==> config.mk <==
export PLATFORM = asap7
export DESIGN_NAME = axi_slave_flat
export DESIGN_NICKNAME = d
export VERILOG_FILES = /design/src/rtl/axi_slave_if.sv /design/src/rtl/axi_slave.sv /design/src/flat_wrapper.sv
export SDC_FILE = /design/constraint.sdc
export NUM_CORES = 1
export LEC_CHECK = 0
export BUFFER_PORTS_ARGS = -buffer_cell BUFx2_ASAP7_75t_R
export CORE_MARGIN = 1
export CORE_UTILIZATION = 45
export CORNER = TC
export CTS_CLUSTER_SIZE = 40
export DETAILED_ROUTE_END_ITERATION = 10
export PLACE_DENSITY = 0.89
export SYNTH_ARGS = -nofsm -noshare
export SYNTH_HDL_FRONTEND = slang
export SYNTH_SLANG_ARGS = --single-unit
export TNS_END_PERCENT = 5
==> constraint.sdc <==
# times in ps, capacitances in fF
create_clock -name ACLK -period 250 [get_ports ACLK]
set_input_delay 37.5 -clock ACLK [delete_from_list [all_inputs] [get_ports ACLK]]
set_output_delay 37.5 -clock ACLK [all_outputs]
set_load 1 [all_outputs]
==> src/rtl/axi_slave_if.sv <==
// AXI-Lite style write (AW/W/B) and read (AR/R) channel bundles shared by
// the slave and whatever master drives it.

interface axi_write_interface;
    logic [31:0] AWADDR;
    logic        AWVALID;
    logic        AWREADY;
    logic [31:0] WDATA;
    logic [3:0]  WSTRB;
    logic        WVALID;
    logic        WREADY;
    logic [1:0]  BRESP;
    logic        BVALID;
    logic        BREADY;

    modport slave (
        input  AWADDR, AWVALID, WDATA, WSTRB, WVALID, BREADY,
        output AWREADY, WREADY, BRESP, BVALID
    );

    modport master (
        output AWADDR, AWVALID, WDATA, WSTRB, WVALID, BREADY,
        input  AWREADY, WREADY, BRESP, BVALID
    );
endinterface

interface axi_read_interface;
    logic [31:0] ARADDR;
    logic        ARVALID;
    logic        ARREADY;
    logic [31:0] RDATA;
    logic [1:0]  RRESP;
    logic        RVALID;
    logic        RREADY;

    modport slave (
        input  ARADDR, ARVALID, RREADY,
        output ARREADY, RDATA, RRESP, RVALID
    );

    modport master (
        output ARADDR, ARVALID, RREADY,
        input  ARREADY, RDATA, RRESP, RVALID
    );
endinterface

==> src/rtl/axi_slave.sv <==
// AXI-Lite slave bridging to a simple request/done peripheral port.
// Write and read paths are independent FSMs with per-access timeouts.

module axi_slave #(
    parameter logic [31:0] BASE_ADDRESS   = 32'h0000_0000,
    parameter int unsigned ADDRESS_RANGE  = 4096,
    parameter int unsigned TIMEOUT_CYCLES = 255
) (
    input  logic        ACLK,
    input  logic        ARESETN,
    axi_write_interface.slave write_channel,
    axi_read_interface.slave  read_channel,
    output logic [31:0] write_address_o,
    output logic [31:0] write_data_o,
    output logic [3:0]  write_strobe_o,
    output logic        write_request_o,
    input  logic        write_done_i,
    input  logic        write_error_i,
    output logic [31:0] read_address_o,
    output logic        read_request_o,
    input  logic [31:0] read_data_i,
    input  logic        read_done_i,
    input  logic        read_error_i
);

    localparam logic [1:0]  RespOkay   = 2'b00;
    localparam logic [1:0]  RespSlverr = 2'b10;
    localparam logic [1:0]  RespDecerr = 2'b11;
    localparam logic [7:0]  TimeoutLast = 8'(TIMEOUT_CYCLES - 1);
    localparam logic [32:0] WindowEnd   = {1'b0, BASE_ADDRESS} + 33'(ADDRESS_RANGE);

    typedef enum logic [1:0] {W_IDLE, W_ACCESS, W_RESPONSE} w_state_e;
    typedef enum logic [1:0] {R_IDLE, R_ACCESS, R_RESPONSE} r_state_e;

    // 33-bit compare so a window touching 2^32 cannot wrap.
    function automatic logic in_window(input logic [31:0] addr);
        return ({1'b0, addr} >= {1'b0, BASE_ADDRESS}) && ({1'b0, addr} < WindowEnd);
    endfunction

    w_state_e    w_state_q, w_state_d;
    r_state_e    r_state_q, r_state_d;
    logic        active_q;
    logic        aw_latched_q, w_latched_q, aw_in_window_q;
    logic [7:0]  w_timer_q, r_timer_q;
    logic [1:0]  bresp_q, bresp_d;
    logic [1:0]  rresp_q, rresp_d;
    logic [31:0] rdata_q, rdata_d;
    logic [31:0] write_address_q, write_data_q, read_address_q;
    logic [3:0]  write_strobe_q;
    logic        aw_hs, w_hs, b_hs, ar_hs, r_hs;
    logic        aw_have, w_have, aw_ok;

    assign aw_hs   = write_channel.AWVALID && write_channel.AWREADY;
    assign w_hs    = write_channel.WVALID && write_channel.WREADY;
    assign b_hs    = write_channel.BVALID && write_channel.BREADY;
    assign ar_hs   = read_channel.ARVALID && read_channel.ARREADY;
    assign r_hs    = read_channel.RVALID && read_channel.RREADY;
    assign aw_have = aw_latched_q || aw_hs;
    assign w_have  = w_latched_q || w_hs;
    assign aw_ok   = aw_latched_q ? aw_in_window_q : in_window(write_channel.AWADDR);

    // State registers
    always_ff @(posedge ACLK) begin
        if (!ARESETN) begin
            w_state_q <= W_IDLE;
            r_state_q <= R_IDLE;
            active_q  <= 1'b0;
        end else begin
            w_state_q <= w_state_d;
            r_state_q <= r_state_d;
            active_q  <= 1'b1;
        end
    end

    // Write next-state
    always_comb begin
        w_state_d = w_state_q;
        bresp_d   = bresp_q;
        case (w_state_q)
            W_IDLE: begin
                if (aw_have && w_have) begin
                    if (aw_ok) begin
                        w_state_d = W_ACCESS;
                    end else begin
                        w_state_d = W_RESPONSE;
                        bresp_d   = RespDecerr;
                    end
                end
            end
            W_ACCESS: begin
                if (write_done_i) begin
                    w_state_d = W_RESPONSE;
                    bresp_d   = write_error_i ? RespSlverr : RespOkay;
                end else if (w_timer_q == TimeoutLast) begin
                    w_state_d = W_RESPONSE;
                    bresp_d   = RespSlverr;
                end
            end
            W_RESPONSE: begin
                if (b_hs) w_state_d = W_IDLE;
            end
            default: w_state_d = W_IDLE;
        endcase
    end

    // Read next-state
    always_comb begin
        r_state_d = r_state_q;
        rresp_d   = rresp_q;
        rdata_d   = rdata_q;
        case (r_state_q)
            R_IDLE: begin
                if (ar_hs) begin
                    if (in_window(read_channel.ARADDR)) begin
                        r_state_d = R_ACCESS;
                    end else begin
                        r_state_d = R_RESPONSE;
                        rresp_d   = RespDecerr;
                        rdata_d   = 32'h0;
                    end
                end
            end
            R_ACCESS: begin
                if (read_done_i) begin
                    r_state_d = R_RESPONSE;
                    rresp_d   = read_error_i ? RespSlverr : RespOkay;
                    rdata_d   = read_data_i;
                end else if (r_timer_q == TimeoutLast) begin
                    r_state_d = R_RESPONSE;
                    rresp_d   = RespSlverr;
                    rdata_d   = 32'h0;
                end
            end
            R_RESPONSE: begin
                if (r_hs) r_state_d = R_IDLE;
            end
            default: r_state_d = R_IDLE;
        endcase
    end

    // Datapath: latched transaction, timers and responses
    always_ff @(posedge ACLK) begin
        if (!ARESETN) begin
            aw_latched_q    <= 1'b0;
            w_latched_q     <= 1'b0;
            aw_in_window_q  <= 1'b0;
            write_address_q <= 32'h0;
            write_data_q    <= 32'h0;
            write_strobe_q  <= 4'h0;
            read_address_q  <= 32'h0;
            w_timer_q       <= 8'h0;
            r_timer_q       <= 8'h0;
            bresp_q         <= RespOkay;
            rresp_q         <= RespOkay;
            rdata_q         <= 32'h0;
        end else begin
            if (aw_hs) begin
                aw_latched_q    <= 1'b1;
                aw_in_window_q  <= in_window(write_channel.AWADDR);
                write_address_q <= write_channel.AWADDR - BASE_ADDRESS;
            end
            if (w_hs) begin
                w_latched_q    <= 1'b1;
                write_data_q   <= write_channel.WDATA;
                write_strobe_q <= write_channel.WSTRB;
            end
            if (b_hs) begin
                aw_latched_q <= 1'b0;
                w_latched_q  <= 1'b0;
            end
            if (ar_hs) read_address_q <= read_channel.ARADDR - BASE_ADDRESS;
            // Timers sit at zero outside ACCESS, so entry always starts from zero.
            w_timer_q <= (w_state_q == W_ACCESS) ? w_timer_q + 8'd1 : 8'h0;
            r_timer_q <= (r_state_q == R_ACCESS) ? r_timer_q + 8'd1 : 8'h0;
            bresp_q   <= bresp_d;
            rresp_q   <= rresp_d;
            rdata_q   <= rdata_d;
        end
    end

    // Outputs
    always_comb begin
        write_channel.AWREADY = active_q && (w_state_q == W_IDLE) && !aw_latched_q;
        write_channel.WREADY  = active_q && (w_state_q == W_IDLE) && !w_latched_q;
        write_channel.BVALID  = (w_state_q == W_RESPONSE);
        write_channel.BRESP   = bresp_q;
        write_request_o       = (w_state_q == W_ACCESS);
        write_address_o       = write_address_q;
        write_data_o          = write_data_q;
        write_strobe_o        = write_strobe_q;
        read_channel.ARREADY  = active_q && (r_state_q == R_IDLE);
        read_channel.RVALID   = (r_state_q == R_RESPONSE);
        read_channel.RRESP    = rresp_q;
        read_channel.RDATA    = rdata_q;
        read_request_o        = (r_state_q == R_ACCESS);
        read_address_o        = read_address_q;
    end

endmodule

==> src/flat_wrapper.sv <==
// flat-port wrapper written by rule: the top's interface ports become plain ports
module axi_slave_flat 
#(
    parameter logic [31:0] BASE_ADDRESS   = 32'h0000_0000,
    parameter int unsigned ADDRESS_RANGE  = 4096,
    parameter int unsigned TIMEOUT_CYCLES = 255
)
  (ACLK, ARESETN, write_address_o, write_data_o, write_strobe_o, write_request_o, write_done_i, write_error_i, read_address_o, read_request_o, read_data_i, read_done_i, read_error_i, write_channel_AWADDR, write_channel_AWVALID, write_channel_WDATA, write_channel_WSTRB, write_channel_WVALID, write_channel_BREADY, write_channel_AWREADY, write_channel_WREADY, write_channel_BRESP, write_channel_BVALID, read_channel_ARADDR, read_channel_ARVALID, read_channel_RREADY, read_channel_ARREADY, read_channel_RDATA, read_channel_RRESP, read_channel_RVALID);
  axi_write_interface write_channel_i ();
  axi_read_interface read_channel_i ();
  input  logic ACLK;
  input  logic ARESETN;
  output logic [31:0] write_address_o;
  output logic [31:0] write_data_o;
  output logic [3:0] write_strobe_o;
  output logic write_request_o;
  input  logic write_done_i;
  input  logic write_error_i;
  output logic [31:0] read_address_o;
  output logic read_request_o;
  input  logic [31:0] read_data_i;
  input  logic read_done_i;
  input  logic read_error_i;
  input wire logic [$bits(write_channel_i.AWADDR)-1:0] write_channel_AWADDR;
  input wire logic [$bits(write_channel_i.AWVALID)-1:0] write_channel_AWVALID;
  input wire logic [$bits(write_channel_i.WDATA)-1:0] write_channel_WDATA;
  input wire logic [$bits(write_channel_i.WSTRB)-1:0] write_channel_WSTRB;
  input wire logic [$bits(write_channel_i.WVALID)-1:0] write_channel_WVALID;
  input wire logic [$bits(write_channel_i.BREADY)-1:0] write_channel_BREADY;
  output wire logic [$bits(write_channel_i.AWREADY)-1:0] write_channel_AWREADY;
  output wire logic [$bits(write_channel_i.WREADY)-1:0] write_channel_WREADY;
  output wire logic [$bits(write_channel_i.BRESP)-1:0] write_channel_BRESP;
  output wire logic [$bits(write_channel_i.BVALID)-1:0] write_channel_BVALID;
  input wire logic [$bits(read_channel_i.ARADDR)-1:0] read_channel_ARADDR;
  input wire logic [$bits(read_channel_i.ARVALID)-1:0] read_channel_ARVALID;
  input wire logic [$bits(read_channel_i.RREADY)-1:0] read_channel_RREADY;
  output wire logic [$bits(read_channel_i.ARREADY)-1:0] read_channel_ARREADY;
  output wire logic [$bits(read_channel_i.RDATA)-1:0] read_channel_RDATA;
  output wire logic [$bits(read_channel_i.RRESP)-1:0] read_channel_RRESP;
  output wire logic [$bits(read_channel_i.RVALID)-1:0] read_channel_RVALID;
  assign write_channel_i.AWADDR = write_channel_AWADDR;
  assign write_channel_i.AWVALID = write_channel_AWVALID;
  assign write_channel_i.WDATA = write_channel_WDATA;
  assign write_channel_i.WSTRB = write_channel_WSTRB;
  assign write_channel_i.WVALID = write_channel_WVALID;
  assign write_channel_i.BREADY = write_channel_BREADY;
  assign write_channel_AWREADY = write_channel_i.AWREADY;
  assign write_channel_WREADY = write_channel_i.WREADY;
  assign write_channel_BRESP = write_channel_i.BRESP;
  assign write_channel_BVALID = write_channel_i.BVALID;
  assign read_channel_i.ARADDR = read_channel_ARADDR;
  assign read_channel_i.ARVALID = read_channel_ARVALID;
  assign read_channel_i.RREADY = read_channel_RREADY;
  assign read_channel_ARREADY = read_channel_i.ARREADY;
  assign read_channel_RDATA = read_channel_i.RDATA;
  assign read_channel_RRESP = read_channel_i.RRESP;
  assign read_channel_RVALID = read_channel_i.RVALID;
  axi_slave #(.BASE_ADDRESS(BASE_ADDRESS), .ADDRESS_RANGE(ADDRESS_RANGE), .TIMEOUT_CYCLES(TIMEOUT_CYCLES)) u_core (.ACLK(ACLK), .ARESETN(ARESETN), .write_channel(write_channel_i), .read_channel(read_channel_i), .write_address_o(write_address_o), .write_data_o(write_data_o), .write_strobe_o(write_strobe_o), .write_request_o(write_request_o), .write_done_i(write_done_i), .write_error_i(write_error_i), .read_address_o(read_address_o), .read_request_o(read_request_o), .read_data_i(read_data_i), .read_done_i(read_done_i), .read_error_i(read_error_i));
endmodule
Word level (Yosys, flattened, before mapping)
Cells that the tools add are included.

Word-level logic and storage cells: 88. Input port bits: 143. Output and inout port bits: 143. Flip-flop bits (word level): 160.

Reduce and logical (&&, ||, !) cells: 25. Mux-type cells: 29. Bitwise gates (word level): 1. Eq/ne operators: 14. Order comparisons: 2. $add $sub $neg: 2.

Operators by type and width (number): 2-to-1 mux 32 bit (4); < comparator 32 x 13 -> 1 bit, second input constant (2); case mux 32 bit (2 select lines) (1); 2-to-1 mux 2 bit (18); adder 8 x 1 -> 8 bit, second input constant (2); == test 8 bit, second input constant (2); case mux 2 bit (3 select lines) (2); logical AND 1 bit (10); != test 2 bit, second input constant (4); case mux 2 bit (2 select lines) (2); AND reduction 4 bit (2); != test 3 x 1 -> 1 bit, second input constant (2); AND reduction 3 bit (2); == test 2 x 1 -> 1 bit, second input constant (2); == test 2 bit, second input constant (2); logical NOT 2 bit (2); != test 2 x 1 -> 1 bit, second input constant (2); AND reduction 2 bit (2); nonzero test 2 bit (2); logical NOT 1 bit (2); logical OR 1 bit (2); 2-to-1 mux 1 bit (2); OR reduction 2 bit (1); NOT 1 bit (1).

Logic depth before layout (Yosys ltp)
Gate-level depths: netlist (run 1).

Depth after elaboration: 8. Mapped depth: 7. Mapped depth without buffers: 5.

Worst setup path before layout (run 1)
No wires, ideal clock.

Path kind: register to register. Start: register u_core.w_state_q[1]. End: register u_core.write_address_q[19] (netlist: u_core.write_address_o[19]). Path slack: -31.3 ps. Setup time: 20.1 ps. Arrival: 261.2 ps. Buffers on the path: 3. Period minus slack after synthesis: 281.3 ps. Cell stages (with the launch flop): 8. Data required time: 229.9 ps. Cells stage by stage: DFFHQNx1 -> BUFx2 -> NAND2x1 -> OR4x1 -> BUFx2 -> BUFx3 -> NAND2x1 -> OA211x2.

Longest elaborated chain between the ends: 4.

RTL lines: start, declared (RTL line axi_slave.sv:40) `w_state_e w_state_q, w_state_d;`; start signal, assigned (RTL line axi_slave.sv:69) `w_state_q <= w_state_d;`; logical NOT 2 bit (RTL line axi_slave.sv:183) `write_channel.AWREADY = active_q && (w_state_q == W_IDLE) && !aw_latched_q;`; logical AND 1 bit (2 in a row) (RTL line axi_slave.sv:183); logical AND 1 bit (RTL line axi_slave.sv:53) `assign aw_hs = write_channel.AWVALID && write_channel.AWREADY;`; end signal, assigned (RTL line axi_slave.sv:160) `write_address_q <= write_channel.AWADDR - BASE_ADDRESS;`; end, declared (RTL line axi_slave.sv:48) `logic [31:0] write_address_q, write_data_q, read_address_q;`.

No other way between the ends. A chain may end at the register's enable or synchronous reset.

Worst setup path after layout (run 1)
Start: register u_core.r_timer_q[3]. End: register u_core.rdata_q[23] (netlist: u_core.read_channel.RDATA[23]).

Longest elaborated chain between the ends: 3.

RTL lines: start, declared (RTL line axi_slave.sv:44) `logic [7:0] w_timer_q, r_timer_q;`; start signal, assigned (RTL line axi_slave.sv:174) `r_timer_q <= (r_state_q == R_ACCESS) ? r_timer_q + 8'd1 : 8'h0;`; == test 8 bit (RTL line axi_slave.sv:128) `end else if (r_timer_q == TimeoutLast) begin`; != test 3 x 1 -> 1 bit (no line); AND reduction 4 bit (no line); end signal, assigned (RTL line axi_slave.sv:177) `rdata_q <= rdata_d;`; end, declared (RTL line axi_slave.sv:47) `logic [31:0] rdata_q, rdata_d;`.

No other way between the ends.

==> results.toml, run 1 <==
[run_status]
outcome = "finished, violations left"
violations = "negative setup slack"

[critical_path]
path_cells = "OR4x1 -> OR4x1 -> AO22x2 -> OR3x2 -> BUFx6f -> AO32x1"
r2r_slack_ps = -28
max_stage_delay_ps = 54
reg2reg_to = "u_core.read_channel.RDATA[23]$_SDFFE_PN0P_"
reg2reg_from = "u_core.r_timer_q[3]$_SDFF_PN0_"
crit_buf_inv = 1
start_kind = "flip-flop"
critical_path_arrival_ps = 355
r2r_cells = 6
critPathMostFrequentCell = "OR4x1"
cp_num_cells = 6
path_delay_family = "simple AND/OR/NAND/NOR gates"
crit_slowest_cell = "DFFHQNx1"
crit_type = "reg2reg"
crit_path_end_kind = "flip-flop"
critPathMaxFanout = 8
crit_required_ps = 326

[logic_synthesis]
synthArstFlopShare_pct = 0
ys_seq_area_share_pct = 50.6
ys_ff_latch = 160
yosysWarnings = 1
synth_cell_types = 27
avgSynthCellArea_um2 = 0.132
synth_nets = 843
syn_area_um2 = 92.2
synth_cells = 700
synth_top_flop_cell = "DFFHQNx1"

[detailed_routing]
ant_nets = 0
drtIter0Drc = 217
routed_via_density = 6.49
drc_errors = 0
routed_wl_um = 2850
routedWlPerCell_um = 2.06
num_vias = 8989
dr.pass1.iters = 4

[floorplan]
fp.dieW_um = 16.3
fp.coreArea_um2 = 200
die_h_um = 16.3
floorplan.initialDensity_pct = 46.1
std_cell_rows = 52
die_area_um2 = 266
ios = 286

[cells_and_area]
postLayoutCoreUtil_pct = 72.0
layout-drive-gt1-share_pct = 59.5
final_common_cell = "BUFx2"
most-common-layout-cells = "546 x BUFx2, 159 x DFFHQNx1, 145 x INVx1"
diodes = 0
area_delta_synth_final_pct = 56.4
nets = 1410

[sta]
fin_setup_tns_ps = -1166
hold_viol_final = 0
slew_headroom_pct = 66.1
slew_viol_final = 0
min_period_ps = 278
whs_ps = 3.20
setup_viol = 71
worst_pin_slew_ps = 108
fin_crit_sh_pct = 111
setup_ws_ps = -28.5
rsz0062_at_grt = "true"
skew_ps = 5.76
fmax_ghz = 3.59

[clock_network]
clock_path_buffers = 2
cts_tree = "done"
cts_buffers = 17
cts_num_sinks = 160
cts_max_level = 4
clkSlewWorstSetupHoldPaths_ps = 17
clock_latency_ps = 85
clockRootBuffer = "BUFx4"

[hold_path]
worstHoldStart = "write_channel_WVALID"
hold_class = "in2reg"
hold_path_end = "u_core.w_latched_q$_SDFFE_PP0P_"
holdPathStages = 4

[pwr]
p_per_area_nw_per_um2 = 13800
p_leak_nw = 138
peakVddDrop_v = 0.00676

[placed_design]
place_ws_ps = -20.8
routabilityCongestion = 0.570
dpl.hpwl_um = 1630
port_buffers = 285

[global_route]
grt_overflow = 0
grt_pass1_vias = 8155
grt_first_pass_wirelength_um = 3950
grt_max_degree = 66
grt.total_usage_pct = 11.4

[flow_run]
cap_violations = 0
[worst reg2reg max path, stage delays in order, from the launching register on]
cell	delay, ps
DFFHQNx1	54
OR4x1	40
OR4x1	38
AO22x2	30
OR3x2	47
BUFx6f	29
AO32x1	33
[timing repair]
action | 4_1_cts | 5_1_grt
hold buffers | 177 | 87
resized for setup | 22 | 10
hold endpoints to repair | 138 | 88
setup buffers | 4 | 3
pin swaps | 4 | 11
endpoints found under the setup margin | 41 | 107
cloned | 2 | 0
[routing by layer]
layer / global-route usage (%) / vias to the layer above / routed length (um)
M1: - / 3457 / -
M2: 23.5 / 4548 / 892
M3: 23.4 / 813 / 1440
M4: 5.47 / 167 / 393
M5: 3.28 / 2 / 123
M6: 0 / 2 / 0
M7: 0 / - / 0
[how the worst max path moves through the flow]
stage | end | start | slack [ps]
after CTS | u_core.read_channel.RDATA[1]$_SDFFE_PN0P_ | u_core.r_timer_q[7]$_SDFF_PN0_ | -25
after floorplan | u_core.read_channel.RDATA[22]$_SDFFE_PN0P_ | u_core.r_timer_q[4]$_SDFF_PN0_ | -24
after global placement | u_core.read_channel.RDATA[1]$_SDFFE_PN0P_ | u_core.r_timer_q[7]$_SDFF_PN0_ | -20
final | u_core.read_channel.RDATA[23]$_SDFFE_PN0P_ | u_core.r_timer_q[3]$_SDFF_PN0_ | -28
after global routing | u_core.read_channel.RDATA[23]$_SDFFE_PN0P_ | u_core.r_timer_q[7]$_SDFF_PN0_ | -32
after detailed placement | u_core.read_channel.RDATA[11]$_SDFFE_PN0P_ | read_channel_ARADDR[18] | -21
[cells by family after synthesis]
group	count (synthesis)	share of synthesized area, %
xor+xnor	4	0.696
flops	160	50.6
buf+inv	195	11.0
simple gates	189	18.6
compound gates	152	19.2
[synthesized netlist by cell type (all sizes together) (2+ instances only)]
library cell | count | area, um2
XOR2 | 4 | 0.642
OA211 | 103 | 12.0
BUF | 46 | 3.60
INV | 149 | 6.52
OR3 | 12 | 1.06
OA21 | 2 | 0.204
OR5 | 4 | 0.467
OR2 | 4 | 0.350
AO21 | 4 | 0.350
AND4 | 2 | 0.204
AND2 | 12 | 1.05
AO32 | 32 | 3.73
DFFHQN | 160 | 46.7
OR4 | 17 | 1.74
NAND2 | 114 | 9.97
AND3 | 17 | 1.49
NOR3 | 2 | 0.321
AOI21 | 4 | 0.467
OAI21 | 4 | 0.467
NOR2 | 4 | 0.350
[power by group]
group | leakage [nW] | internal, mW | switching [mW] | total [mW]
logic | 93.0 | 0.198 | 0.144 | 0.342
registers | 35.7 | 0.816 | 0.0305 | 0.846
clock network | 9.35 | 0.480 | 0.323 | 0.803
[registers in the layout, summed over array words and instances, names as in the netlist]
register and cells:
u_core.write_data_o 32, u_core.read_channel.RRESP 2, u_core.w_state_q 2, u_core.write_strobe_o 4, u_core.read_address_o 32, u_core.r_state_q 2, u_core.active_q 1, u_core.w_timer_q 8
u_core.write_address_o 32, u_core.aw_latched_q 1, u_core.write_channel.BRESP 2, u_core.read_channel.RDATA 32, u_core.w_latched_q 1, u_core.r_timer_q 8, u_core.aw_in_window_q 1
[cell type report]
| class | instances | area (um2) |
|---|---|---|
| clock inverters | 7 | 1.44 |
| well taps | 104 | 3.03 |
| flip-flops and latches | 160 | 46.7 |
| repair buffers | 594 | 45.2 |
| clock buffers | 25 | 5.48 |
| multi-input cells | 345 | 35.7 |
| fillers | 803 | 56.0 |
| inverters | 149 | 6.63 |
[per-stage QoR]
stage | area (um2) | power [mW] | cells
floorplan | 92.4 | 1.02 | 700
global placement | 116 | 1.12 | 1079
detailed placement | 116 | 1.12 | 1079
CTS | 137 | 1.96 | 1294
global route | 144 | 2.03 | 1384
finish | 144 | 1.99 | 1384
(Power assumes the default switching activity.)
==> run 2, diff against run 1 <==
ABC_AREA = 1   (was default)
CORE_UTILIZATION = 47   (was 45)
PLACE_DENSITY = 0.77   (was 0.89)
==> run 2 against run 1 <==
The run still ends with negative setup slack unresolved. Clock skew shrank 0.47 ps. Sequential power grew 12%. Wire length shrank 6.0%. Die area grew 7.7%. Non-clock buffer count shrank 25. Synthesized cell count grew 18%. Largest cell class unchanged.
==> results.toml, run 2 <==
[run_status]
outcome = "finished, violations left"
violations = "negative setup slack"

[sta]
slew_viol_final = 0
slew_headroom_pct = 65.0
worst_pin_slew_ps = 112
rsz0062_at_grt = "true"
fmax_ghz = 3.79
setup_ws_ps = -14.0
hold_viol_final = 0
fin_crit_sh_pct = 106
min_period_ps = 264
skew_ps = 5.29
whs_ps = 5.14
setup_viol = 67

[cells_and_area]
finalInstanceArea_um2 = 154
nets = 1508
final_common_cell = "BUFx2"
most-common-layout-cells = "505 x BUFx2, 166 x INVx1, 160 x DFFHQNx1"
final_cells = 1488
area_delta_synth_final_pct = 47.2
diodes = 0
postLayoutCoreUtil_pct = 69.7
layout-drive-gt1-share_pct = 55.3

[logic_synthesis]
syn_area_um2 = 105
synthArstFlopShare_pct = 0
synth_cells = 827
yosys.area.top_type_share_pct = 44.5
synth_top_area_cell = "DFFHQNx1"
yosysWarnings = 1
synth_cell_types = 28
synth_nets = 970
yosysMostFrequentCell = "INVx1"
synth_top_flop_cell = "DFFHQNx1"
synthTopCellsByArea = "DFFHQNx1 45%, NAND2x1 11%, OA211x2 7.6%"
ys_ff_latch = 160
synthTopCellsByCount = "169 x INVx1, 160 x DFFHQNx1, 127 x NAND2x1"
avgSynthCellArea_um2 = 0.127
ys_seq_area_share_pct = 44.5

[flow_run]
cap_violations = 0

[clock_network]
clock_latency_ps = 84
clockRootBuffer = "BUFx4"
cts_buffers = 17
cts_num_sinks = 160
clock_path_buffers = 2
cts_max_level = 4
clkSlewWorstSetupHoldPaths_ps = 17
cts_tree = "done"

[floorplan]
die_area_um2 = 287
die_h_um = 16.9
floorplan.initialDensity_pct = 47.4
std_cell_rows = 55
fp.dieW_um = 16.9
fp.coreArea_um2 = 221
ios = 286

[critical_path]
crit_path_end_kind = "primary output"
reg2reg_from = "u_core.r_state_q[1]$_SDFFE_PN0P_"
r2r_cells = 8
crit_required_ps = 213
crit_type = "reg2out"
reg2reg_to = "u_core.read_channel.RDATA[27]$_SDFFE_PN0P_"
r2r_slack_ps = -10
start_kind = "flip-flop"
critPathMaxFanout = 3
critical_path_arrival_ps = 226

[placed_design]
port_buffers = 285
placed_area_um2 = 129
dp_cells = 1216
dpl.hpwl_um = 1830
routabilityCongestion = 0.566

[detailed_routing]
ant_nets = 0
num_vias = 9118
dr.pass1.iters = 4
wl_m4_um = 369
routedWlPerCell_um = 1.80
routed_wl_um = 2680
m3_length_um = 1250
routed_via_density = 6.13
drc_errors = 0
drtIter0Drc = 149
wirelength_m2_um = 916

[hold_path]
holdPathStages = 3
hold_path_end = "u_core.write_data_o[13]$_SDFFE_PN0P_"
hold_class = "in2reg"
worstHoldStart = "write_channel_WDATA[13]"

[pwr]
peakVddDrop_v = 0.00604
p_leak_nw = 145
p_per_area_nw_per_um2 = 15500

[global_route]
grt_pass1_vias = 8790
grt_overflow = 0
grt_max_degree = 34
grt.total_usage_pct = 11.0
grt_first_pass_wirelength_um = 4130
## run 2: changes by cell type in the layout (fill, tap and decap cells not counted), sizes merged, moves of 5 or more
cell / before / now
OR3: 12 / 4
OA21: 2 / 64
OA211: 103 / 68
OR4: 17 / 4
NAND2: 114 / 131
OAI21: 4 / 40
AO32: 32 / 0
BUF: 619 / 588
AOI21: 4 / 48
NAND3: 0 / 5
NOR2: 4 / 39
INV: 153 / 179
## run 2: what timing repair did
action / in CTS / in global routing
endpoints found under the setup margin: 7 / 129
endpoints found under the hold margin: 140 / 24
setup buffers: 11 / 3
pin swaps: 6 / 6
hold buffers: 203 / 24
gates resized for setup: 16 / 10
## run 2: per-layer routing
layer / track usage (%) / part of all wire (%) / up-vias
M1: - / - / 3690
M2: 23.4 / 34 / 4653
M3: 21.4 / 47 / 622
M4: 5.61 / 14 / 153
M5: 3.99 / 5.2 / 0
M6: 0 / 0 / 0
M7: 0 / 0 / -
## run 2: how the worst max path moves through the flow
stage                                                  endpoint  slack [ps]                              from
after global routing                       read_channel_ARREADY         -26  u_core.r_state_q[1]$_SDFFE_PN0P_
after floorplan           u_core.write_strobe_o[0]$_SDFFE_PN0P_          -3  u_core.w_state_q[0]$_SDFFE_PN0P_
after global placement           u_core.r_timer_q[7]$_SDFF_PN0_           5    u_core.r_timer_q[0]$_SDFF_PN0_
final                                      read_channel_ARREADY         -14  u_core.r_state_q[0]$_SDFFE_PN0P_
after CTS                                  read_channel_ARREADY         -19  u_core.r_state_q[0]$_SDFFE_PN0P_
after detailed placement         u_core.r_timer_q[7]$_SDFF_PN0_         0.5    u_core.r_timer_q[0]$_SDFF_PN0_
## run 2: area by class of cell
class / instances / area [um2]
inverter: 170 / 7.52
multi-input combinational: 447 / 46.3
clock buffer: 19 / 3.92
clock inverter: 13 / 2.29
tap: 110 / 3.21
timing repair buffer: 569 / 44.3
fill: 986 / 67.1
sequential: 160 / 46.7
## run 2: per-stage QoR
step | power, mW | setup TNS (ps) | setup slack [ps]
6_report | 2.39 | -292 | -14.0
4_1_cts | 2.38 | -279 | -18.8
2_1_floorplan | 1.41 | -113 | -3.41
5_1_grt | 2.46 | -1144 | -25.8
3_3_place_gp | 1.60 | 0 | 4.65
3_5_place_dp | 1.61 | 0 | 0.518
## run 2: cell families (layout without fill, tap and decap cells)
logic type / after synthesis / in the layout / share of synthesized area (%)
AND/OR/NAND/NOR: 218 / 218 / 19.3
XOR/XNOR: 1 / 1 / 0.153
flip-flops: 160 / 160 / 44.5
AO/OA/AOI/OAI: 228 / 228 / 24.4
buffers and inverters: 220 / 771 / 11.7
## run 2: power by group
part	switching (mW)	internal, mW	leakage [nW]
logic	0.356	0.382	102
registers	0.0497	0.901	35.7
clock network	0.338	0.362	7.71
total	0.744	1.65	145
## run 2: worst max-delay path: stages, from the launching register on
cell	delay, ps
DFFHQNx1	67
NAND2x2	24
BUFx3	22
NOR2x2	9
BUFx3	19
==> run 3, diff against run 2 <==
HOLD_SLACK_MARGIN = 10.0   (was default)
==> run 3 against run 2 <==
Critical path type unchanged. Non-clock buffer count up 83. Via count is 5.6% higher. First-iteration DRC count is 14% lower. Power increased by 1.4%. Die area unchanged. Wire length rose by 6.6%. Sequential share of layout area is 1.2 points lower. Largest power group unchanged. Global-route usage grew 0.44 points. The run still ends with negative setup slack unresolved.
==> results.toml, run 3 (synthesis gave the netlist of run 2 again) <==
[clock_network]
cts_max_level = 4
clkSlewWorstSetupHoldPaths_ps = 17
clock_latency_ps = 84
clockRootBuffer = "BUFx4"
cts_num_sinks = 160
cts_tree = "done"
clock_path_buffers = 2
cts_buffers = 17

[critical_path]
crit_type = "reg2out"
cp-startpoint = "u_core.w_state_q[0]$_SDFFE_PN0P_"
crit_path_end_kind = "primary output"
path_delay_family = "flip-flops"
critPathMaxFanout = 2
critical_path_arrival_ps = 227
reg2reg_to = "u_core.read_channel.RDATA[11]$_SDFFE_PN0P_"
cp_num_cells = 4
r2r_cells = 8
max_stage_delay_ps = 57
start_kind = "flip-flop"
endpoint = "write_channel_WREADY"
crit_slowest_cell = "DFFHQNx1"
reg2reg_from = "u_core.r_state_q[1]$_SDFFE_PN0P_"
crit_buf_inv = 2
r2r_slack_ps = -13
crit_required_ps = 213
path_cells = "BUFx3 -> AND2x4 -> AND3x4 -> BUFx6f"

[detailed_routing]
routed_via_density = 6.13
ant_nets = 0
routedWlPerCell_um = 1.82
num_vias = 9628
dr.pass1.iters = 6
drc_errors = 0
drtIter0Drc = 128
routed_wl_um = 2860

[pwr]
p_per_area_nw_per_um2 = 15100
p_leak_nw = 153
pwr-share-seq_pct = 39.3
p_int_mw = 1.67
power_frac_comb_pct = 31.8
p_clk_share_pct = 28.9
power.switching_mw = 0.757
p_sw_share_pct = 31.2
peakVddDrop_v = 0.00619

[cells_and_area]
postLayoutCoreUtil_pct = 72.5
area_delta_synth_final_pct = 53.2
most-common-layout-cells = "587 x BUFx2, 166 x INVx1, 160 x DFFHQNx1"
diodes = 0
nets = 1591
finalInstanceArea_um2 = 161
final_common_cell = "BUFx2"
layout-drive-gt1-share_pct = 58.0
n_fill_cell = 947

[run_status]
violations = "negative setup slack"
outcome = "finished, violations left"

[floorplan]
die_area_um2 = 287
floorplan.initialDensity_pct = 47.4
std_cell_rows = 55
fp.coreArea_um2 = 221
ios = 286
fp.dieW_um = 16.9
die_h_um = 16.9

[placed_design]
routabilityCongestion = 0.566
place_ws_ps = 0.518
dpl.hpwl_um = 1830
port_buffers = 285
placed_area_um2 = 129

[sta]
slew_headroom_pct = 63.7
setup_ws_ps = -14.4
fin_setup_tns_ps = -524
rsz0062_at_grt = "true"
hold_viol_final = 0
worst_pin_slew_ps = 116
fin_crit_sh_pct = 106
fmax_ghz = 3.78
skew_ps = 4.88
min_period_ps = 264
slew_viol_final = 0
setup_viol = 85

[global_route]
grt.total_usage_pct = 11.5
grt_max_degree = 34
grt_pass1_vias = 9082
grt_first_pass_wirelength_um = 4280
grt_overflow = 0

[flow_run]
cap_violations = 0

[hold_path]
holdPathStages = 5
hold_class = "in2reg"
-- run 3: worst reg2reg max path, stage delays in order, from the launching register on --
cell,delay [ps]
DFFHQNx1,55
BUFx3,24
NAND2x2,10
BUFx3,22
OR4x1,44
NOR2x2,29
BUFx6f,33
OAI21x1,13
AOI21x1,14
-- run 3: power by group through the flow --
stage / Sequential (mW) / Combinational, mW / Clock (mW)
after global placement: 0.978 / 0.622 / 0
after floorplan: 0.973 / 0.434 / 0
final: 0.952 / 0.771 / 0.701
after CTS: 0.951 / 0.733 / 0.707
after detailed placement: 0.979 / 0.627 / 0
after global routing: 0.955 / 0.806 / 0.730
-- run 3: layer usage --
metal | vias up | routed length [um] | track usage, %
M1 | 3857 | - | -
M2 | 4923 | 922 | 23.4
M3 | 686 | 1380 | 23.1
M4 | 162 | 411 | 5.90
M5 | 0 | 136 | 3.89
M6 | 0 | 0 | 0
M7 | - | 0 | 0
-- run 3: final cells by class --
type,count,area (um2),share of cell area [%]
Multi-Input combinational cell,447,46.5,28.9
Clock buffer,19,3.92,2.44
Clock inverter,13,2.29,1.43
Sequential cell,160,46.7,29.1
Timing Repair Buffer,652,50.5,31.5
Tap cell,110,3.21,2.00
Inverter,170,7.52,4.69
-- run 3: worst min path at each step --
| stage | startpoint | endpoint |
|---|---|---|
| 2_1_floorplan | ARESETN | u_core.active_q$_DFF_P_ |
| 3_3_place_gp | u_core.write_channel.BRESP[1]$_SDFFE_PN0P_ | u_core.write_channel.BRESP[1]$_SDFFE_PN0P_ |
| 3_5_place_dp | u_core.read_channel.RRESP[1]$_SDFFE_PN0P_ | u_core.read_channel.RRESP[1]$_SDFFE_PN0P_ |
| 4_1_cts | write_channel_AWADDR[3] | u_core.write_address_o[3]$_SDFFE_PN0P_ |
| 5_1_grt | write_channel_BREADY | u_core.w_state_q[1]$_SDFFE_PN0P_ |
| 6_report | write_channel_BREADY | u_core.w_state_q[1]$_SDFFE_PN0P_ |
-- run 3: timing repair --
action,4_1_cts,5_1_grt
setup buffers,11,3
hold buffers,252,57
cloned,0,1
setup endpoints to repair,7,131
gates resized for setup,16,15
endpoints found under the hold margin,142,31
pin swaps,6,7
-- run 3: metrics by stage --
step,power [mW],cells,hold WS [ps]
after floorplan,1.41,827,26.9
after global placement,1.60,1216,52.8
after detailed placement,1.61,1216,53.1
after CTS,2.39,1510,-11.6
after global routing,2.49,1571,10.4
final,2.42,1571,13.9
